## config.mk

```make
export PLATFORM = asap7
export DESIGN_NAME = branch_issue_queue
export DESIGN_NICKNAME = d
export VERILOG_FILES = /design/src/rtl/ooo_types.sv /design/src/rtl/iq_wakeup_cmp.sv /design/src/rtl/branch_issue_queue.sv
export SDC_FILE = /design/constraint.sdc
export NUM_CORES = 1
export LEC_CHECK = 0
export ABC_AREA = 1
export BUFFER_PORTS_ARGS = -buffer_cell BUFx4_ASAP7_75t_R
export CAP_MARGIN = 25
export CORE_UTILIZATION = 60
export CORNER = TC
export CTS_BUF_LIST = BUFx8_ASAP7_75t_R
export CTS_CLUSTER_SIZE = 24
export DETAILED_ROUTE_END_ITERATION = 16
export PLACE_DENSITY_LB_ADDON = 0.15
export SETUP_SLACK_MARGIN = 15.0
export SYNTH_ARGS = -nofsm -noshare
export SYNTH_HDL_FRONTEND = slang
export SYNTH_HIERARCHICAL = 1
export SYNTH_MINIMUM_KEEP_SIZE = 0
export SYNTH_SLANG_ARGS = --single-unit
```

## constraint.sdc

```tcl
# times in ps, capacitances in fF
create_clock -name clk -period 530 [get_ports clk]
set_clock_uncertainty 10 [all_clocks]
set_input_delay 0 -clock clk [delete_from_list [all_inputs] [get_ports clk]]
set_output_delay 0 -clock clk [all_outputs]
set_load 1 [all_outputs]
```

## src/rtl/ooo_types.sv

```systemverilog
// Shared out-of-order core types: physical register/ROB widths, branch op
// encodings and the reservation-station entry layout.
package ooo_types;

    localparam int PHYS_REG_BITS = 7;
    localparam int ROB_BITS      = 4;

    localparam logic [1:0] ALU_OP_JALR   = 2'b00;
    localparam logic [1:0] ALU_OP_BRANCH = 2'b01;

    typedef struct packed {
        logic [PHYS_REG_BITS-1:0] prs1;
        logic [PHYS_REG_BITS-1:0] prs2;
        logic                     rs1_rdy;
        logic                     rs2_rdy;
        logic [ROB_BITS-1:0]      rob_tag;
        logic [31:0]              pc;
        logic [31:0]              immediate;
        logic [1:0]               alu_op;
        logic [PHYS_REG_BITS-1:0] prd;
        logic                     reg_write;
    } rs_entry_t;

endpackage

```

## src/rtl/iq_wakeup_cmp.sv

```systemverilog
// Single source-tag comparator: flags a hit when any writeback port
// broadcasts the physical register this operand is waiting on.
module iq_wakeup_cmp
    import ooo_types::*;
#(
    parameter int NUM_WB = 2
) (
    input  logic [PHYS_REG_BITS-1:0]             tag_i,
    input  logic [NUM_WB-1:0]                    wb_valid,
    input  logic [NUM_WB-1:0][PHYS_REG_BITS-1:0] wb_prd,
    output logic                                 hit
);

    // OR-reduce the per-port tag matches.
    always_comb begin
        hit = 1'b0;
        for (int k = 0; k < NUM_WB; k++) begin
            if (wb_valid[k] && (wb_prd[k] == tag_i)) begin
                hit = 1'b1;
            end else begin
                hit = hit;
            end
        end
    end

endmodule

```

## src/rtl/branch_issue_queue.sv

```systemverilog
// Collapsing reservation station for the branch unit. Slot 0 is the oldest
// entry; the oldest fully-ready entry is offered to the branch unit each
// cycle with operands read combinationally from the physical register file.
module branch_issue_queue
    import ooo_types::*;
#(
    parameter int DEPTH  = 4,
    parameter int NUM_WB = 2
) (
    input  logic                                 clk,
    input  logic                                 rst,
    input  logic                                 dispatch_valid,
    input  rs_entry_t                            dispatch_entry,
    output logic                                 dispatch_ready,
    input  logic [NUM_WB-1:0]                    wb_valid,
    input  logic [NUM_WB-1:0][PHYS_REG_BITS-1:0] wb_prd,
    output logic [PHYS_REG_BITS-1:0]             prf_raddr1,
    output logic [PHYS_REG_BITS-1:0]             prf_raddr2,
    input  logic [31:0]                          prf_rdata1,
    input  logic [31:0]                          prf_rdata2,
    output logic                                 issue_en,
    output rs_entry_t                            issue_entry,
    output logic [31:0]                          rs1_data,
    output logic [31:0]                          rs2_data,
    input  logic                                 ready,
    input  logic                                 flush,
    output logic [$clog2(DEPTH):0]               occupancy
);

    localparam int IDX_W = $clog2(DEPTH);
    localparam int OCC_W = $clog2(DEPTH) + 1;

    logic [DEPTH-1:0] valid_q, valid_d;
    logic [DEPTH-1:0] r1_q, r1_d;
    logic [DEPTH-1:0] r2_q, r2_d;
    rs_entry_t        ent_q [DEPTH];
    rs_entry_t        ent_d [DEPTH];
    logic [OCC_W-1:0] occ_q, occ_d;

    logic             found_s;
    logic [IDX_W-1:0] sel_s;
    logic             do_issue_s;
    logic             do_disp_s;
    logic [OCC_W-1:0] tail_s;

    // Slot contents after collapse and append, before wakeup. One extra
    // empty slot on top lets the last slot shift in "nothing".
    logic [DEPTH:0]   ext_valid_s, ext_r1_s, ext_r2_s;
    rs_entry_t        ext_ent_s [DEPTH+1];
    logic [DEPTH-1:0] sh_valid_s, sh_r1_s, sh_r2_s;
    rs_entry_t        sh_ent_s [DEPTH];
    logic [DEPTH-1:0] hit1_s, hit2_s;

    // Oldest-ready select: scan from the top so the lowest index wins.
    always_comb begin
        found_s = 1'b0;
        sel_s   = '0;
        for (int i = DEPTH - 1; i >= 0; i--) begin
            if (valid_q[i] && r1_q[i] && r2_q[i]) begin
                found_s = 1'b1;
                sel_s   = IDX_W'(i);
            end else begin
                found_s = found_s;
            end
        end
    end

    // Issue/dispatch handshakes; flush blocks both without waiting a cycle.
    always_comb begin
        issue_en       = found_s && !flush;
        dispatch_ready = (occ_q < OCC_W'(DEPTH)) && !flush;
        do_issue_s     = issue_en && ready;
        do_disp_s      = dispatch_valid && dispatch_ready;
        tail_s         = occ_q - OCC_W'(do_issue_s);
        occupancy      = occ_q;
    end

    // Issue-side datapath; quiet zeros whenever nothing is issued.
    always_comb begin
        if (issue_en) begin
            issue_entry = ent_q[sel_s];
            prf_raddr1  = ent_q[sel_s].prs1;
            prf_raddr2  = ent_q[sel_s].prs2;
            rs1_data    = prf_rdata1;
            rs2_data    = prf_rdata2;
        end else begin
            issue_entry = '0;
            prf_raddr1  = '0;
            prf_raddr2  = '0;
            rs1_data    = 32'd0;
            rs2_data    = 32'd0;
        end
    end

    // Collapse above the issued slot and append the dispatched entry at the
    // post-collapse tail.
    always_comb begin
        ext_valid_s = {1'b0, valid_q};
        ext_r1_s    = {1'b0, r1_q};
        ext_r2_s    = {1'b0, r2_q};
        for (int j = 0; j < DEPTH; j++) begin
            ext_ent_s[j] = ent_q[j];
        end
        ext_ent_s[DEPTH] = '0;
        for (int j = 0; j < DEPTH; j++) begin
            if (do_issue_s && (j >= int'(sel_s))) begin
                sh_valid_s[j] = ext_valid_s[j+1];
                sh_r1_s[j]    = ext_r1_s[j+1];
                sh_r2_s[j]    = ext_r2_s[j+1];
                sh_ent_s[j]   = ext_ent_s[j+1];
            end else begin
                sh_valid_s[j] = ext_valid_s[j];
                sh_r1_s[j]    = ext_r1_s[j];
                sh_r2_s[j]    = ext_r2_s[j];
                sh_ent_s[j]   = ext_ent_s[j];
            end
            if (do_disp_s && (OCC_W'(j) == tail_s)) begin
                sh_valid_s[j] = 1'b1;
                sh_r1_s[j]    = dispatch_entry.rs1_rdy;
                sh_r2_s[j]    = dispatch_entry.rs2_rdy;
                sh_ent_s[j]   = dispatch_entry;
            end else begin
                sh_valid_s[j] = sh_valid_s[j];
            end
        end
    end

    // Wakeup compares run on the shifted slots so a same-cycle dispatch
    // still sees this cycle's writebacks.
    for (genvar g = 0; g < DEPTH; g++) begin : g_wake
        iq_wakeup_cmp #(.NUM_WB(NUM_WB)) u_cmp1 (
            .tag_i    (sh_ent_s[g].prs1),
            .wb_valid (wb_valid),
            .wb_prd   (wb_prd),
            .hit      (hit1_s[g])
        );
        iq_wakeup_cmp #(.NUM_WB(NUM_WB)) u_cmp2 (
            .tag_i    (sh_ent_s[g].prs2),
            .wb_valid (wb_valid),
            .wb_prd   (wb_prd),
            .hit      (hit2_s[g])
        );
    end

    // Next state: flush drops everything, otherwise apply all events.
    always_comb begin
        for (int j = 0; j < DEPTH; j++) begin
            ent_d[j] = sh_ent_s[j];
        end
        if (flush) begin
            valid_d = '0;
            r1_d    = '0;
            r2_d    = '0;
            occ_d   = '0;
        end else begin
            valid_d = sh_valid_s;
            r1_d    = sh_r1_s | hit1_s;
            r2_d    = sh_r2_s | hit2_s;
            occ_d   = tail_s + OCC_W'(do_disp_s);
        end
    end

    // State registers with synchronous active-low reset.
    always_ff @(posedge clk) begin
        if (!rst) begin
            valid_q <= '0;
            r1_q    <= '0;
            r2_q    <= '0;
            occ_q   <= '0;
            for (int j = 0; j < DEPTH; j++) begin
                ent_q[j] <= '0;
            end
        end else begin
            valid_q <= valid_d;
            r1_q    <= r1_d;
            r2_q    <= r2_d;
            occ_q   <= occ_d;
            for (int j = 0; j < DEPTH; j++) begin
                ent_q[j] <= ent_d[j];
            end
        end
    end

endmodule

```

== Word level (Yosys, flattened, before mapping) ==
Memories as Yosys holds them, arrays and structs flattened.
Index checks and enable logic that the tools add are counted.
Word-level totals
  register bits: 15
  bits in writable memories: 376
  input bits: 179
  output and inout bits: 177
  logic and storage cells: 149
  memories kept: 1
Cells by class
  add/sub/neg operators: 2
  order comparisons: 4
  equal/unequal tests: 19
  mux-type cells: 67
  bitwise gates (word level): 7
  reductions and logical operators: 42
Memory list
  ent_q: words 4, width 94, read ports 5, clocked after Yosys merged registers in 0, wr ports 4, RTL line branch_issue_queue.sv:36  | rs_entry_t ent_q [DEPTH];
Operators with widths (count)
  $mux 94: 13
  $eq 7x7->1: 16
  $mux 32: 2
  $mux 1: 46
  $logic_and 1x1->1: 35
  $mux 7: 2
  $mux 2: 4
  $or 4x4->4: 2
  $reduce_bool 2->1: 4
  $eq 2x3->1 const A: 2
  $ge 1x2->1 const A: 2
  $or 1x1->1: 4
  $add 3x1->3: 1
  $eq 1x3->1 const A: 1
  $logic_not 3->1: 1
  $lt 3x3->1 const B: 1
  $sub 3x1->3: 1
  $ge 2x2->1 const A: 1
  $reduce_or 2->1: 1
  $logic_not 1->1: 1
  $not 1->1: 1

== Depth between registers and ports, before layout ==
Gate-level depths: netlist (run 1).
  depth in word-level cells: 17
  gate-level depth with buffers: 19
  gate-level depth less buffers: 17

== Cells and area by module ==
The synthesis (run 1) kept the hierarchy.
By module, submodules not included
  branch_issue_queue: instances 1, cells each 3141, area each 364.427 um2, sequential area each 114.016 um2
  iq_wakeup_cmp: instances 8, cells each 29, area each 3.820 um2, sequential area each 0.000 um2

== Worst setup path before layout (run 1) ==
No wires, ideal clock.
  path type: flip-flop to flip-flop
  start point: register r1_q[3]
  end point: register r1_q[3]
  library setup time: 21.5 ps
  arrival time: 452.8 ps
  data required time: 498.5 ps
  slack: 45.7 ps
  stages on the path, launching flop included: 18
  path buffers: 1
  clock period less this slack: 484.3 ps
  cells stage by stage: DFFHQNx1 NOR3x1 NOR2x2 AOI21x1 NAND3x2 XOR2x2 NOR2x2 NAND2x2 BUFx4f NAND2x1 NAND2x1 XNOR2x1 NAND2x1 NOR2x1 NAND2x1 NAND2x2 AOI21x1 AOI21x1
RTL lines
  start, declared: RTL line branch_issue_queue.sv:34  | logic [DEPTH-1:0] r1_q, r1_d;
  start signal, assigned: RTL line branch_issue_queue.sv:175  | r1_q <= r1_d;

==> report_table.html, run 1 <==
<table>
<tr><th>Metric</th><th>Value</th></tr>
<tr><th colspan="2">Timing</th></tr>
<tr><td>Achievable Freq</td><td>1.99 GHz</td></tr>
<tr><td>Final worst-path cycle share</td><td>94.6%</td></tr>
<tr><td>Max Transition Viols Final</td><td>0</td></tr>
<tr><td>Fin Setup TNS</td><td>0 ps</td></tr>
<tr><td>Worst slew slack as a fraction of its limit</td><td>24.1%</td></tr>
<tr><td>Pin slew with the least headroom to its limit</td><td>243 ps</td></tr>
<tr><td>Setup Viol. Count Final</td><td>0</td></tr>
<tr><td>Final hold violation count</td><td>0</td></tr>
<tr><td>Time the final worst path needs with I/O delays and setup</td><td>501 ps</td></tr>
<tr><td>Unrepaired setup endpoints after global routing</td><td>true</td></tr>
<tr><td>Worst setup margin</td><td>28.5 ps</td></tr>
<tr><th colspan="2">Critical path</th></tr>
<tr><td>Worst setup path category</td><td>register to register</td></tr>
<tr><td>Origin of the worst setup path</td><td>valid_q[0]$_SDFFE_PP0P_</td></tr>
<tr><td>Crit path arrival time</td><td>559 ps</td></tr>
<tr><td>Cell with the largest stage delay on the worst path</td><td>DFFHQNx1</td></tr>
<tr><td>Kind of cell adding the most delay to the critical path</td><td>simple AND/OR/NAND/NOR gates</td></tr>
<tr><td>R2R Setup Slk</td><td>29 ps</td></tr>
<tr><td>CP bufs+invs</td><td>1</td></tr>
<tr><td>Cell chain of the critical path</td><td>NOR2x1 &gt; NAND2x1 &gt; NAND2x1 &gt; OAI21x1 &gt; NOR3x1 &gt; OAI21x1 &gt; NOR2x2 &gt; NAND2x2 &gt; BUFx6f &gt; NAND2x1 &gt; NAND2x1 &gt; XNOR2x1 &gt; NAND2x1 &gt; NOR2x1 &gt; NAND2x1 &gt; NAND2x2 &gt; AOI21x1 &gt; AOI21x1</td></tr>
<tr><td>Nature of the critical path endpoint</td><td>register</td></tr>
<tr><td>Delay contributed by the slowest stage of the critical path</td><td>67 ps</td></tr>
<tr><td>Critical path fanouts, max</td><td>16</td></tr>
<tr><td>Cell depth of the worst flop-to-flop path</td><td>18</td></tr>
<tr><td>Crit Reg-Reg Startpoint</td><td>valid_q[0]$_SDFFE_PP0P_</td></tr>
<tr><td>Required time worst endpoint</td><td>588 ps</td></tr>
<tr><td>R2r endpoint</td><td>r1_q[3]$_SDFF_PP0_</td></tr>
<tr><td>Worst setup path endpoint</td><td>r1_q[3]$_SDFF_PP0_</td></tr>
<tr><td>Cell repeated most along the worst path</td><td>NAND2x1</td></tr>
<tr><td>Setup crit start kind</td><td>register</td></tr>
<tr><td>Path length in cells of the critical path</td><td>18</td></tr>
<tr><th colspan="2">Drt</th></tr>
<tr><td>Vias per cell</td><td>7.52</td></tr>
<tr><td>Starting DRT DRC Count</td><td>508</td></tr>
<tr><td>Wire length on M3</td><td>5.24 mm</td></tr>
<tr><td>M4 wire len</td><td>1.37 mm</td></tr>
<tr><td>DRC viols</td><td>0</td></tr>
<tr><td>Total via count in the routed design</td><td>32.5k</td></tr>
<tr><td>WL final</td><td>10.3 mm</td></tr>
<tr><td>Number of search-and-repair iterations in the first detailed-routing pass</td><td>4</td></tr>
<tr><td>Post-route antenna net violation count</td><td>0</td></tr>
<tr><td>Final routed wire length divided by cell count</td><td>2.38 microns</td></tr>
<tr><td>Detailed-routing wirelength on M2</td><td>3.38 mm</td></tr>
<tr><th colspan="2">Cells and area</th></tr>
<tr><td>Commonest non-fill, non-tap cell in the layout</td><td>AO21x1</td></tr>
<tr><td>Share of cells above drive strength 1</td><td>29.6%</td></tr>
<tr><td>Antenna cell count</td><td>0</td></tr>
<tr><td>Fill cell instance count of the final layout</td><td>3324</td></tr>
<tr><td>Number of nets in the layout</td><td>4222</td></tr>
<tr><td>Non-filler cells, final</td><td>4316</td></tr>
<tr><td>Most used cells in the layout excluding fill and tap cells</td><td>AO21x1, BUFx2, AOI21x1</td></tr>
<tr><td>Area grow syn2layout</td><td>19.2%</td></tr>
<tr><th colspan="2">Power and ir drop</th></tr>
<tr><td>Proportion of power drawn by flip-flops and latches</td><td>46.4%</td></tr>
<tr><td>Sw Share</td><td>25.0%</td></tr>
<tr><td>Final Total Pwr</td><td>0.00197 W</td></tr>
<tr><td>Clk network pwr share</td><td>39.1%</td></tr>
<tr><td>Maximum VDD drop</td><td>2.02 mV</td></tr>
<tr><td>Power density cells</td><td>4170 nW/um^2</td></tr>
<tr><td>Standby leakage power</td><td>479 nW</td></tr>
<tr><td>Part of the total power dissipated in combinational logic</td><td>14.5%</td></tr>
<tr><td>Power dissipated by switching net loads</td><td>0.000492 W</td></tr>
<tr><td>P_int</td><td>0.00147 W</td></tr>
<tr><th colspan="2">GRT</th></tr>
<tr><td>GRT Total Usage</td><td>15.8%</td></tr>
<tr><td>Remaining global-route overflow</td><td>0</td></tr>
<tr><td>Via count of the first global-routing pass</td><td>31.0k</td></tr>
<tr><td>Pin count of the biggest net entering global routing</td><td>212</td></tr>
<tr><td>First-pass GRT wire length</td><td>15.8 mm</td></tr>
<tr><th colspan="2">Floorplanning</th></tr>
<tr><td>Die height</td><td>27.7 microns</td></tr>
<tr><td>Number of cell rows</td><td>94</td></tr>
<tr><td>I/O pin total</td><td>356</td></tr>
<tr><td>Starting Density</td><td>60.8%</td></tr>
<tr><td>Core outline area</td><td>650 sq um</td></tr>
<tr><td>DIE AREA</td><td>765 sq um</td></tr>
<tr><td>Horizontal extent of the die</td><td>27.7 microns</td></tr>
<tr><th colspan="2">Clock tree</th></tr>
<tr><td>Deepest level of the CTS H-tree</td><td>2</td></tr>
<tr><td>Insertion delay of the later-clocked pin in the worst-skew pair</td><td>89 ps</td></tr>
<tr><td>Num CTS Buffers</td><td>49</td></tr>
<tr><td>TritonCTS clock tree</td><td>built</td></tr>
<tr><td>TritonCTS Sinks</td><td>391</td></tr>
<tr><td>CTS Root Cell</td><td>BUFx8</td></tr>
<tr><td>Clock-pin slew of the registers on the worst-case setup and hold paths</td><td>16 ps</td></tr>
<tr><td>Maximum number of buffers from clock root to sink</td><td>3</td></tr>
<tr><th colspan="2">Logic synthesis</th></tr>
<tr><td>Cell count after synthesis</td><td>3373</td></tr>
<tr><td>Synth unique cells</td><td>27</td></tr>
<tr><td>Prevailing post-synth register cell</td><td>DFFHQNx1</td></tr>
<tr><td>Count of warnings emitted by yosys</td><td>40</td></tr>
<tr><td>Fraction of post-synthesis cell area in the top cell type by area</td><td>28.9%</td></tr>
<tr><td>Top post-synthesis cells by area</td><td>DFFHQNx1, AO21x1, AOI21x1</td></tr>
<tr><td>Async set-reset flop share out of synthesis</td><td>0%</td></tr>
<tr><td>Total nets after synthesis</td><td>3552</td></tr>
<tr><td>Most area-hungry cell type in the Yosys netlist</td><td>DFFHQNx1</td></tr>
<tr><td>Sequential share of the synthesized area</td><td>28.9%</td></tr>
<tr><td>Post-Syn Area</td><td>395 sq um</td></tr>
<tr><td>Flop and latch count out of synthesis</td><td>391</td></tr>
<tr><td>Synthesized area per cell</td><td>0.117 sq um</td></tr>
<tr><th colspan="2">Placement</th></tr>
<tr><td>Port bufs</td><td>355</td></tr>
<tr><td>Placed Cells incl. Taps</td><td>3722</td></tr>
<tr><td>Final weighted congestion in routability-driven placement</td><td>0.581</td></tr>
<tr><td>Placed wire-length estimate</td><td>6.03 mm</td></tr>
<tr><td>Place WS</td><td>17.2 ps</td></tr>
<tr><th colspan="2">Status</th></tr>
<tr><td>Outcome</td><td>completed</td></tr>
<tr><th colspan="2">Worst hold path</th></tr>
<tr><td>Hold-critical path depth</td><td>6</td></tr>
<tr><td>Hold WC Path Type</td><td>input pin to register</td></tr>
<tr><th colspan="2">Run</th></tr>
<tr><td>Number of maximum-capacitance constraint violations</td><td>0</td></tr>
</table>
==> state kept, by name, summed over array words and instances, names as in the netlist <==
| signal | flops |
|---|---|
| ent_q | 376 |
| r2_q | 4 |
| valid_q | 4 |
| r1_q | 4 |
| occupancy | 3 |
==> metrics by stage <==
stage               hold WS, ps  utilization, %  area, sq um
global placement           26.5            64.6          420
global route             0.0735            72.5          471
CTS                      0.0304            72.2          469
detailed placement         27.2            64.6          420
floorplan                 -1.86               -          395
finish                     4.71            72.5          471
==> power by group through the flow <==
| stage | clock network, W | logic (W) | registers (W) |
|---|---|---|---|
| 6_report | 0.000768 | 0.000286 | 0.000912 |
| 5_1_grt | 0.000797 | 0.000296 | 0.000911 |
| 4_1_cts | 0.000767 | 0.000283 | 0.000912 |
| 3_5_place_dp | 0 | 0.000233 | 0.000939 |
| 3_3_place_gp | 0 | 0.000230 | 0.000939 |
| 2_1_floorplan | 0 | 0.000165 | 0.000938 |
==> synth_stat cells (all sizes together) (7+ instances only) <==
library cell and count:
OR4 23, OR3 15, DFFHQN 391, BUF 292
AND3 16, NOR2 226, AO21 651, NAND2 487
XNOR2 112, INV 281, AOI21 487, OA21 79
NOR3 7, AND2 111, OAI21 190
==> how the worst min path moves through the flow <==
| stage | start | end | slack, ps |
|---|---|---|---|
| 2_1_floorplan | flush | dispatch_ready | -2 |
| 3_3_place_gp | dispatch_entry[12] | ent_q[3][12]$_SDFFE_PN0P_ | 27 |
| 3_5_place_dp | dispatch_entry[14] | ent_q[3][14]$_SDFFE_PN0P_ | 27 |
| 4_1_cts | dispatch_entry[46] | ent_q[3][46]$_SDFFE_PN0P_ | 0.03 |
| 5_1_grt | dispatch_entry[18] | ent_q[3][18]$_SDFFE_PN0P_ | 0.07 |
| 6_report | dispatch_entry[80] | ent_q[0][80]$_SDFF_PN0_ | 5 |
==> area by class of cell <==
cell class	instances	area, sq um	area share (%)
clock buffer	67	11.7	2.49
clock inverter	21	1.11	0.235
inverter	281	12.5	2.65
multi-input combinational	2409	244	51.8
sequential	391	114	24.2
tap	236	6.88	1.46
timing repair buffer	911	80.6	17.1
==> cells by family (layout without fill, tap and decap cells) <==
| group | count (synthesis) | count (layout) | synth area share [%] |
|---|---|---|---|
| AO/OA/AOI/OAI | 1407 | 1407 | 36.5 |
| AND/OR/NAND/NOR | 888 | 888 | 20.3 |
| buffers and inverters | 573 | 1280 | 9.36 |
| flip-flops | 391 | 391 | 28.9 |
| XOR/XNOR | 114 | 114 | 5.04 |
==> tightest hold or removal path: stages <==
cell and delay (ps):
BUFx2 15, BUFx2 17, BUFx4 24, BUFx2 26, NAND2x1 20, AOI21x1 12
==> metal layers <==
layer | vias to the layer above | track usage, %
M1 | 12300 | -
M3 | 2367 | 34.4
M2 | 17500 | 36.2
M7 | - | 0
M5 | 2 | 2.71
M4 | 289 | 3.03
M6 | 0 | 0
==> repair_timing <==
item	CTS	global route
gates cloned	0	1
hold endpoints to repair	388	3
setup buffers	0	7
endpoints found under the setup margin	112	47
pin swaps	0	3
hold buffers	494	3
Power figures use the tool's default switching activity.
==> run 2, diff against run 1 <==
--- a/config.mk
+++ b/config.mk
@@ -10,7 +10,7 @@
 export CAP_MARGIN = 25
 export CORE_UTILIZATION = 60
 export CORNER = TC
-export CTS_BUF_LIST = BUFx8_ASAP7_75t_R
+export CTS_BUF_LIST = BUFx4_ASAP7_75t_R BUFx8_ASAP7_75t_R BUFx16f_ASAP7_75t_R
 export CTS_CLUSTER_SIZE = 24
 export DETAILED_ROUTE_END_ITERATION = 16
 export PLACE_DENSITY_LB_ADDON = 0.15
==> run 2 against run 1 <==
Compared with the run above:
- hold slack got worse by 1.5 ps
- register-to-register slack got worse by 8 ps
- sequential power decreased by 0.4%
- sequential cell count unchanged
- power decreased by 4.6%
- utilization increased by 0.66 points
- critical endpoint is now ent_q[2][77]$_SDFFE_PN0P_
==> report_table.html, run 2 (synthesis gave the netlist of run 1 again) <==
<table>
<tr><th>Metric</th><th>Value</th></tr>
<tr><th colspan="2">Clock tree</th></tr>
<tr><td>Maximum number of buffers from clock root to sink</td><td>3</td></tr>
<tr><td>Insertion delay of the later-clocked pin in the worst-skew pair</td><td>97 ps</td></tr>
<tr><td>TritonCTS Sinks</td><td>391</td></tr>
<tr><td>TritonCTS clock tree</td><td>built</td></tr>
<tr><td>Num CTS Buffers</td><td>23</td></tr>
<tr><td>Deepest level of the CTS H-tree</td><td>1</td></tr>
<tr><td>Clock-pin slew of the registers on the worst-case setup and hold paths</td><td>18 ps</td></tr>
<tr><td>CTS Root Cell</td><td>BUFx8</td></tr>
<tr><th colspan="2">Drt</th></tr>
<tr><td>Post-route antenna net violation count</td><td>0</td></tr>
<tr><td>DRC viols</td><td>0</td></tr>
<tr><td>Starting DRT DRC Count</td><td>541</td></tr>
<tr><td>Final routed wire length divided by cell count</td><td>2.36 microns</td></tr>
<tr><td>Number of search-and-repair iterations in the first detailed-routing pass</td><td>4</td></tr>
<tr><td>Vias per cell</td><td>7.56</td></tr>
<tr><td>Total via count in the routed design</td><td>33.1k</td></tr>
<tr><td>WL final</td><td>10.3 mm</td></tr>
<tr><th colspan="2">Placement</th></tr>
<tr><td>Place WS</td><td>17.2 ps</td></tr>
<tr><td>Port bufs</td><td>355</td></tr>
<tr><td>Placed wire-length estimate</td><td>6.03 mm</td></tr>
<tr><td>Placed Instance Area</td><td>420 sq um</td></tr>
<tr><td>Final weighted congestion in routability-driven placement</td><td>0.581</td></tr>
<tr><th colspan="2">Status</th></tr>
<tr><td>Outcome</td><td>completed</td></tr>
<tr><th colspan="2">Floorplanning</th></tr>
<tr><td>Horizontal extent of the die</td><td>27.7 microns</td></tr>
<tr><td>Starting Density</td><td>60.8%</td></tr>
<tr><td>DIE AREA</td><td>765 sq um</td></tr>
<tr><td>Core outline area</td><td>650 sq um</td></tr>
<tr><td>Die height</td><td>27.7 microns</td></tr>
<tr><td>Number of cell rows</td><td>94</td></tr>
<tr><td>I/O pin total</td><td>356</td></tr>
<tr><th colspan="2">GRT</th></tr>
<tr><td>Remaining global-route overflow</td><td>0</td></tr>
<tr><td>GRT Total Usage</td><td>15.9%</td></tr>
<tr><td>Via count of the first global-routing pass</td><td>31.3k</td></tr>
<tr><td>First-pass GRT wire length</td><td>16.0 mm</td></tr>
<tr><td>Pin count of the biggest net entering global routing</td><td>212</td></tr>
<tr><th colspan="2">Critical path</th></tr>
<tr><td>Required time worst endpoint</td><td>608 ps</td></tr>
<tr><td>Crit path arrival time</td><td>588 ps</td></tr>
<tr><td>Critical path fanouts, max</td><td>81</td></tr>
<tr><td>Setup crit start kind</td><td>register</td></tr>
<tr><td>Worst setup path category</td><td>register to register</td></tr>
<tr><td>Nature of the critical path endpoint</td><td>register</td></tr>
<tr><th colspan="2">Cells and area</th></tr>
<tr><td>Fill cell instance count of the final layout</td><td>3261</td></tr>
<tr><td>Area occupied by multi-input gates</td><td>244 sq um</td></tr>
<tr><td>Antenna cell count</td><td>0</td></tr>
<tr><td>Largest register FFs</td><td>376</td></tr>
<tr><td>Commonest non-fill, non-tap cell in the layout</td><td>AO21x1</td></tr>
<tr><td>Share of cells above drive strength 1</td><td>30.9%</td></tr>
<tr><td>Largest reg by FF count</td><td>ent_q</td></tr>
<tr><td>Reg area</td><td>114 sq um</td></tr>
<tr><td>Post-route standard cell area excluding fillers</td><td>475 sq um</td></tr>
<tr><td>Area grow syn2layout</td><td>20.3%</td></tr>
<tr><td>Most used cells in the layout excluding fill and tap cells</td><td>AO21x1, BUFx2, AOI21x1</td></tr>
<tr><td>Number of nets in the layout</td><td>4301</td></tr>
<tr><td>Finished Core Util</td><td>73.1%</td></tr>
<tr><th colspan="2">Run</th></tr>
<tr><td>Number of maximum-capacitance constraint violations</td><td>0</td></tr>
<tr><th colspan="2">Timing</th></tr>
<tr><td>Pin slew with the least headroom to its limit</td><td>260 ps</td></tr>
<tr><td>Setup Viol. Count Final</td><td>0</td></tr>
<tr><td>Fin Setup TNS</td><td>0 ps</td></tr>
<tr><td>Time the final worst path needs with I/O delays and setup</td><td>510 ps</td></tr>
<tr><td>Unrepaired setup endpoints after global routing</td><td>true</td></tr>
<tr><td>Max Transition Viols Final</td><td>0</td></tr>
<tr><td>Final worst-path cycle share</td><td>96.2%</td></tr>
<tr><td>Worst setup margin</td><td>20.2 ps</td></tr>
<tr><td>Worst slew slack as a fraction of its limit</td><td>18.8%</td></tr>
<tr><td>Final hold violation count</td><td>0</td></tr>
<tr><td>Achievable Freq</td><td>1.96 GHz</td></tr>
<tr><th colspan="2">Worst hold path</th></tr>
<tr><td>Hold WC Path Type</td><td>input pin to register</td></tr>
<tr><th colspan="2">Power and ir drop</th></tr>
<tr><td>Standby leakage power</td><td>485 nW</td></tr>
<tr><td>Final Total Pwr</td><td>0.00187 W</td></tr>
<tr><td>Power density cells</td><td>3950 nW/um^2</td></tr>
<tr><td>Maximum VDD drop</td><td>2.68 mV</td></tr>
</table>
-- run 2: cell count changes in the layout (fill, tap and decap cells not counted), moves of 2 or more --
cell	previous run	this run
BUFx16f	1	22
INVx6	0	2
BUFx8	69	8
INVx2	11	4
INVx5	0	2
BUFx2	496	593
BUFx6f	25	29
BUFx3	25	31
BUFx4	354	356
INVx3	3	7
INVx1	285	275
-- run 2: final timing paths --
| path | depth (start not counted) | endpoint | slack [ps] | from |
|---|---|---|---|---|
| max | 14 | ent_q[2][77]$_SDFFE_PN0P_ | 20 | valid_q[0]$_SDFFE_PP0P_ |
| min | 6 | ent_q[0][45]$_SDFFE_PN0P_ | 3 | rst |
| max reg2reg | 14 | ent_q[2][77]$_SDFFE_PN0P_ | 20 | valid_q[0]$_SDFFE_PP0P_ |
| min reg2reg | 3 | ent_q[1][37]$_SDFFE_PN0P_ | 56 | ent_q[2][37]$_SDFFE_PN0P_ |
-- run 2: layout make-up --
type / count / share of cell area, %
repair buffers: 1016 / 18.6
multi-input cells: 2409 / 51.4
clock inverters: 12 / 0.224
flip-flops and latches: 391 / 24.0
inverters: 281 / 2.62
well taps: 236 / 1.45
clock buffers: 30 / 1.72
-- run 2: routing by layer --
layer	routed length, microns	up-vias	global-route usage [%]
M7	0	-	0
M6	0	0	0
M5	247	0	2.43
M4	1320	259	2.25
M3	5340	2479	35.3
M2	3440	18000	36.6
M1	-	12400	-
-- run 2: critical path, cell delays in order (launching register included) --
cell and delay (ps):
DFFHQNx1 67, NOR2x1 22, NAND2x1 18, NAND2x1 21, OAI21x1 32, NOR2x1 22, NAND2x1 21, BUFx3 46
BUFx6f 52, NOR2x1 29, AO21x1 29, OAI21x1 13, BUFx2 24, AOI21x1 8, BUFx2 24
-- run 2: report_power, final --
group | leakage [nW] | internal [W] | total [W] | switching (W)
Clock | 13.9 | 0.000334 | 0.000667 | 0.000333
Sequential | 86.1 | 0.000897 | 0.000908 | 0.0000111
Combinational | 385 | 0.000149 | 0.000300 | 0.000151
-- run 2: what timing repair did --
action	4_1_cts	5_1_grt
hold buffers	594	0
pin swaps	0	5
endpoints found under the hold margin	390	0
setup buffers	0	15
setup endpoints to repair	134	75
cloned	1	0
-- run 2: stage by stage --
stage / std cells / hold WS [ps]
finish: 4375 / 3.18
detailed placement: 3722 / 27.2
CTS: 4359 / 0.131
global route: 4375 / 0.671
floorplan: 3373 / -1.86
global placement: 3722 / 26.5
==> run 3, diff against run 2 <==
--- a/config.mk
+++ b/config.mk
@@ -5,7 +5,6 @@
 export SDC_FILE = /design/constraint.sdc
 export NUM_CORES = 1
 export LEC_CHECK = 0
-export ABC_AREA = 1
 export BUFFER_PORTS_ARGS = -buffer_cell BUFx4_ASAP7_75t_R
 export CAP_MARGIN = 25
 export CORE_UTILIZATION = 60
==> run 3 against run 2 <==
Compared with the run above:
- the flow now finishes with violations (max-slew violations, negative setup slack)
- utilization decreased by 1.3 points
- critical path depth decreased by 6
- sequential share of layout area increased by 0.062 points
- non-clock buffer count increased by 3
- routed wire length increased by 12%
- hold slack improved by 2.1 ps
- critical endpoint is now ent_q[0][16]$_SDFFE_PN0P_
- worst setup slack got worse by 22 ps
- sequential cell count unchanged
- sequential power decreased by 0.4%
- global-route usage increased by 1.5 points
- design area decreased by 0.26%
==> report_table.html, run 3 <==
<table>
<tr><th>Metric</th><th>Value</th></tr>
<tr><th colspan="2">Timing</th></tr>
<tr><td>Worst slew slack as a fraction of its limit</td><td>-5.39%</td></tr>
<tr><td>Time the final worst path needs with I/O delays and setup</td><td>532 ps</td></tr>
<tr><td>Achievable Freq</td><td>1.88 GHz</td></tr>
<tr><td>Final hold violation count</td><td>0</td></tr>
<tr><td>Setup Viol. Count Final</td><td>1</td></tr>
<tr><td>Final worst-path cycle share</td><td>100%</td></tr>
<tr><td>Unrepaired setup endpoints after global routing</td><td>true</td></tr>
<tr><td>Worst setup margin</td><td>-1.72 ps</td></tr>
<tr><td>Max Transition Viols Final</td><td>22</td></tr>
<tr><td>Pin slew with the least headroom to its limit</td><td>337 ps</td></tr>
<tr><td>Fin Setup TNS</td><td>-1.72 ps</td></tr>
<tr><th colspan="2">GRT</th></tr>
<tr><td>Most congested layer reported by global routing</td><td>M2</td></tr>
<tr><td>Via count of the first global-routing pass</td><td>32.3k</td></tr>
<tr><td>Pin count of the biggest net entering global routing</td><td>163</td></tr>
<tr><td>M2 Use GR</td><td>39.5%</td></tr>
<tr><td>GR Layer Usage M3</td><td>37.5%</td></tr>
<tr><td>GRT M4 Usage</td><td>4.01%</td></tr>
<tr><td>Remaining global-route overflow</td><td>0</td></tr>
<tr><td>First-pass GRT wire length</td><td>17.4 mm</td></tr>
<tr><td>GRT Total Usage</td><td>17.4%</td></tr>
<tr><th colspan="2">Floorplanning</th></tr>
<tr><td>Die height</td><td>27.7 microns</td></tr>
<tr><td>Number of cell rows</td><td>95</td></tr>
<tr><td>DIE AREA</td><td>770 sq um</td></tr>
<tr><td>Starting Density</td><td>60.3%</td></tr>
<tr><td>Core outline area</td><td>659 sq um</td></tr>
<tr><td>I/O pin total</td><td>356</td></tr>
<tr><td>Horizontal extent of the die</td><td>27.7 microns</td></tr>
<tr><th colspan="2">Critical path</th></tr>
<tr><td>R2R Setup Slk</td><td>-2 ps</td></tr>
<tr><td>Worst setup path category</td><td>register to register</td></tr>
<tr><td>R2r endpoint</td><td>ent_q[0][16]$_SDFFE_PN0P_</td></tr>
<tr><td>Cell chain of the critical path</td><td>OA33x2 &gt; AOI211x1 &gt; XNOR2x2 &gt; BUFx3 &gt; BUFx6f &gt; AOI221x1 &gt; OA21x2 &gt; BUFx2</td></tr>
<tr><td>Setup crit start kind</td><td>register</td></tr>
<tr><td>Cell with the largest stage delay on the worst path</td><td>AOI221x1</td></tr>
<tr><td>Cell depth of the worst flop-to-flop path</td><td>8</td></tr>
<tr><td>Crit Reg-Reg Startpoint</td><td>r1_q[1]$_SDFF_PP0_</td></tr>
<tr><td>Path length in cells of the critical path</td><td>8</td></tr>
<tr><td>Delay contributed by the slowest stage of the critical path</td><td>69 ps</td></tr>
<tr><td>Crit path arrival time</td><td>612 ps</td></tr>
<tr><td>Origin of the worst setup path</td><td>r1_q[1]$_SDFF_PP0_</td></tr>
<tr><td>Nature of the critical path endpoint</td><td>register</td></tr>
<tr><td>Kind of cell adding the most delay to the critical path</td><td>compound AO/OA/AOI/OAI gates</td></tr>
<tr><td>Required time worst endpoint</td><td>611 ps</td></tr>
<tr><td>Worst setup path endpoint</td><td>ent_q[0][16]$_SDFFE_PN0P_</td></tr>
<tr><td>Critical path fanouts, max</td><td>106</td></tr>
<tr><td>CP bufs+invs</td><td>3</td></tr>
<tr><th colspan="2">Cells and area</th></tr>
<tr><td>Number of nets in the layout</td><td>4036</td></tr>
<tr><td>Post-route standard cell area excluding fillers</td><td>474 sq um</td></tr>
<tr><td>Share of cells above drive strength 1</td><td>58.1%</td></tr>
<tr><td>Most used cells in the layout excluding fill and tap cells</td><td>BUFx2, OA21x2, DFFHQNx1</td></tr>
<tr><td>Non-filler cells, final</td><td>4112</td></tr>
<tr><td>Commonest non-fill, non-tap cell in the layout</td><td>BUFx2</td></tr>
<tr><td>Largest reg by FF count</td><td>ent_q</td></tr>
<tr><td>Antenna cell count</td><td>0</td></tr>
<tr><td>Area grow syn2layout</td><td>19.2%</td></tr>
<tr><td>Fill cell instance count of the final layout</td><td>3318</td></tr>
<tr><td>Largest register FFs</td><td>376</td></tr>
<tr><th colspan="2">Placement</th></tr>
<tr><td>Placed wire-length estimate</td><td>6.53 mm</td></tr>
<tr><td>Place WS</td><td>45.7 ps</td></tr>
<tr><td>Placed Cells incl. Taps</td><td>3472</td></tr>
<tr><td>Final weighted congestion in routability-driven placement</td><td>0.597</td></tr>
<tr><td>Placed Instance Area</td><td>420 sq um</td></tr>
<tr><td>Port bufs</td><td>355</td></tr>
<tr><th colspan="2">Logic synthesis</th></tr>
<tr><td>Count leader, synth</td><td>OA21x2</td></tr>
<tr><td>Count of warnings emitted by yosys</td><td>40</td></tr>
<tr><td>Total nets after synthesis</td><td>3357</td></tr>
<tr><td>Most frequent cells after synthesis</td><td>OA21x2, DFFHQNx1, AND2x2</td></tr>
<tr><td>Prevailing post-synth register cell</td><td>DFFHQNx1</td></tr>
<tr><td>Most area-hungry cell type in the Yosys netlist</td><td>DFFHQNx1</td></tr>
<tr><td>Cell count after synthesis</td><td>3178</td></tr>
<tr><td>Synthesized area per cell</td><td>0.125 sq um</td></tr>
<tr><td>Sequential share of the synthesized area</td><td>28.7%</td></tr>
<tr><td>Async set-reset flop share out of synthesis</td><td>0%</td></tr>
<tr><td>Synth unique cells</td><td>31</td></tr>
<tr><td>Post-Syn Area</td><td>398 sq um</td></tr>
<tr><td>Flop and latch count out of synthesis</td><td>391</td></tr>
<tr><td>Top post-synthesis cells by area</td><td>DFFHQNx1, OA21x2, AOI221x1</td></tr>
<tr><td>Fraction of post-synthesis cell area in the top cell type by area</td><td>28.7%</td></tr>
<tr><th colspan="2">Power and ir drop</th></tr>
<tr><td>Sw Share</td><td>24.8%</td></tr>
<tr><td>Power dissipated by switching net loads</td><td>0.000467 W</td></tr>
<tr><td>Clk network pwr share</td><td>37.0%</td></tr>
<tr><td>Standby leakage power</td><td>530 nW</td></tr>
<tr><td>Part of the total power dissipated in combinational logic</td><td>15.1%</td></tr>
<tr><td>Power density cells</td><td>3980 nW/um^2</td></tr>
<tr><td>Maximum VDD drop</td><td>2.73 mV</td></tr>
<tr><td>P_int</td><td>0.00142 W</td></tr>
<tr><td>Final Total Pwr</td><td>0.00189 W</td></tr>
<tr><td>Proportion of power drawn by flip-flops and latches</td><td>47.9%</td></tr>
<tr><th colspan="2">Run</th></tr>
<tr><td>Number of maximum-capacitance constraint violations</td><td>0</td></tr>
<tr><th colspan="2">Drt</th></tr>
<tr><td>WL final</td><td>11.6 mm</td></tr>
<tr><td>Total via count in the routed design</td><td>35.0k</td></tr>
<tr><td>Final routed wire length divided by cell count</td><td>2.82 microns</td></tr>
<tr><td>M4 wire len</td><td>1.75 mm</td></tr>
<tr><td>Detailed-routing wirelength on M2</td><td>3.67 mm</td></tr>
<tr><td>Post-route antenna net violation count</td><td>0</td></tr>
<tr><td>Starting DRT DRC Count</td><td>872</td></tr>
<tr><td>Wire length on M3</td><td>5.81 mm</td></tr>
<tr><td>DRC viols</td><td>0</td></tr>
<tr><td>Number of search-and-repair iterations in the first detailed-routing pass</td><td>4</td></tr>
<tr><td>Vias per cell</td><td>8.51</td></tr>
<tr><th colspan="2">Worst hold path</th></tr>
<tr><td>Hold WC Path Type</td><td>input pin to register</td></tr>
<tr><th colspan="2">Clock tree</th></tr>
<tr><td>TritonCTS Sinks</td><td>391</td></tr>
<tr><td>TritonCTS clock tree</td><td>built</td></tr>
<tr><td>Maximum number of buffers from clock root to sink</td><td>3</td></tr>
<tr><td>Clock-pin slew of the registers on the worst-case setup and hold paths</td><td>18 ps</td></tr>
<tr><td>Deepest level of the CTS H-tree</td><td>1</td></tr>
<tr><td>Num CTS Buffers</td><td>23</td></tr>
<tr><td>Insertion delay of the later-clocked pin in the worst-skew pair</td><td>97 ps</td></tr>
<tr><td>CTS Root Cell</td><td>BUFx8</td></tr>
<tr><th colspan="2">Status</th></tr>
<tr><td>Outcome</td><td>finished with violations</td></tr>
<tr><td>Failing checks</td><td>max-slew violations, negative setup slack</td></tr>
</table>
## run 3: changes by cell type after synthesis, sizes merged, moves of 107 or more
cell	before	now
AND3	16	247
OAI21	190	83
AOI221	0	162
NOR2	226	2
AOI21	487	4
OA21	79	492
AO21	651	2
AND2	111	327
NAND2	487	264
OA211	0	220
## run 3: power groups by stage
stage          clock network (W)  logic [W]  registers (W)
6_report                0.000697   0.000285       0.000904
5_1_grt                 0.000715   0.000293       0.000903
4_1_cts                 0.000693   0.000279       0.000905
3_5_place_dp                   0   0.000217       0.000935
3_3_place_gp                   0   0.000214       0.000934
2_1_floorplan                  0   0.000157       0.000933
## run 3: worst reg2reg max path: stages (launching register included)
cell	delay, ps
DFFHQNx1	69
OA33x2	59
AOI211x1	26
XNOR2x2	40
BUFx3	38
BUFx6f	55
AOI221x1	171
OA21x2	40
BUFx2	19
## run 3: repair_timing
action	4_1_cts	5_1_grt
pin swaps	0	7
endpoints found under the hold margin	391	0
gates resized for setup	2	10
hold buffers	587	0
setup endpoints to repair	84	119
setup buffers	0	11
## run 3: how the worst min path moves through the flow
stage                        from                        end  slack [ps]  cells past startpoint
2_1_floorplan       prf_rdata1[0]                rs1_data[0]           7                      1
3_3_place_gp   dispatch_entry[90]    ent_q[0][90]$_SDFF_PN0_          38                      2
3_5_place_dp   dispatch_entry[90]    ent_q[0][90]$_SDFF_PN0_          38                      2
4_1_cts        dispatch_entry[78]  ent_q[3][78]$_SDFFE_PN0P_           2                      6
5_1_grt               wb_valid[0]         r1_q[2]$_SDFF_PP0_           2                      7
6_report       dispatch_entry[91]    ent_q[1][91]$_SDFF_PN0_           5                      6
## run 3: cell type report
type / count / area [sq um] / share of cell area, %
tap: 238 / 6.94 / 1.46
clock buffer: 33 / 8.98 / 1.89
sequential: 391 / 114 / 24.1
timing repair buffer: 1019 / 88.0 / 18.6
multi-input combinational: 2224 / 247 / 52.0
clock inverter: 9 / 0.729 / 0.154
inverter: 198 / 8.69 / 1.83
## run 3: kinds of logic after synthesis
family / synth area share, %
xor gates and xnor gates: 4.64
buffers and inverters: 9.34
AOI/OAI and AO/OA: 34.4
DFF: 28.7
and+or+nand+nor: 22.9
## run 3: per-stage QoR
stage / util, % / hold slack, ps
global placement: 63.7 / 37.6
global route: 71.9 / 1.64
CTS: 71.7 / 1.59
detailed placement: 63.7 / 38.1
floorplan: - / 7.29
finish: 71.9 / 5.25
## run 3: layer usage
| layer | share of wire (%) | vias up |
|---|---|---|
| M1 | - | 12700 |
| M2 | 32 | 18900 |
| M3 | 50 | 3076 |
| M4 | 15 | 374 |
| M5 | 3.1 | 8 |
| M6 | 0.0086 | 4 |
| M7 | 0.026 | - |
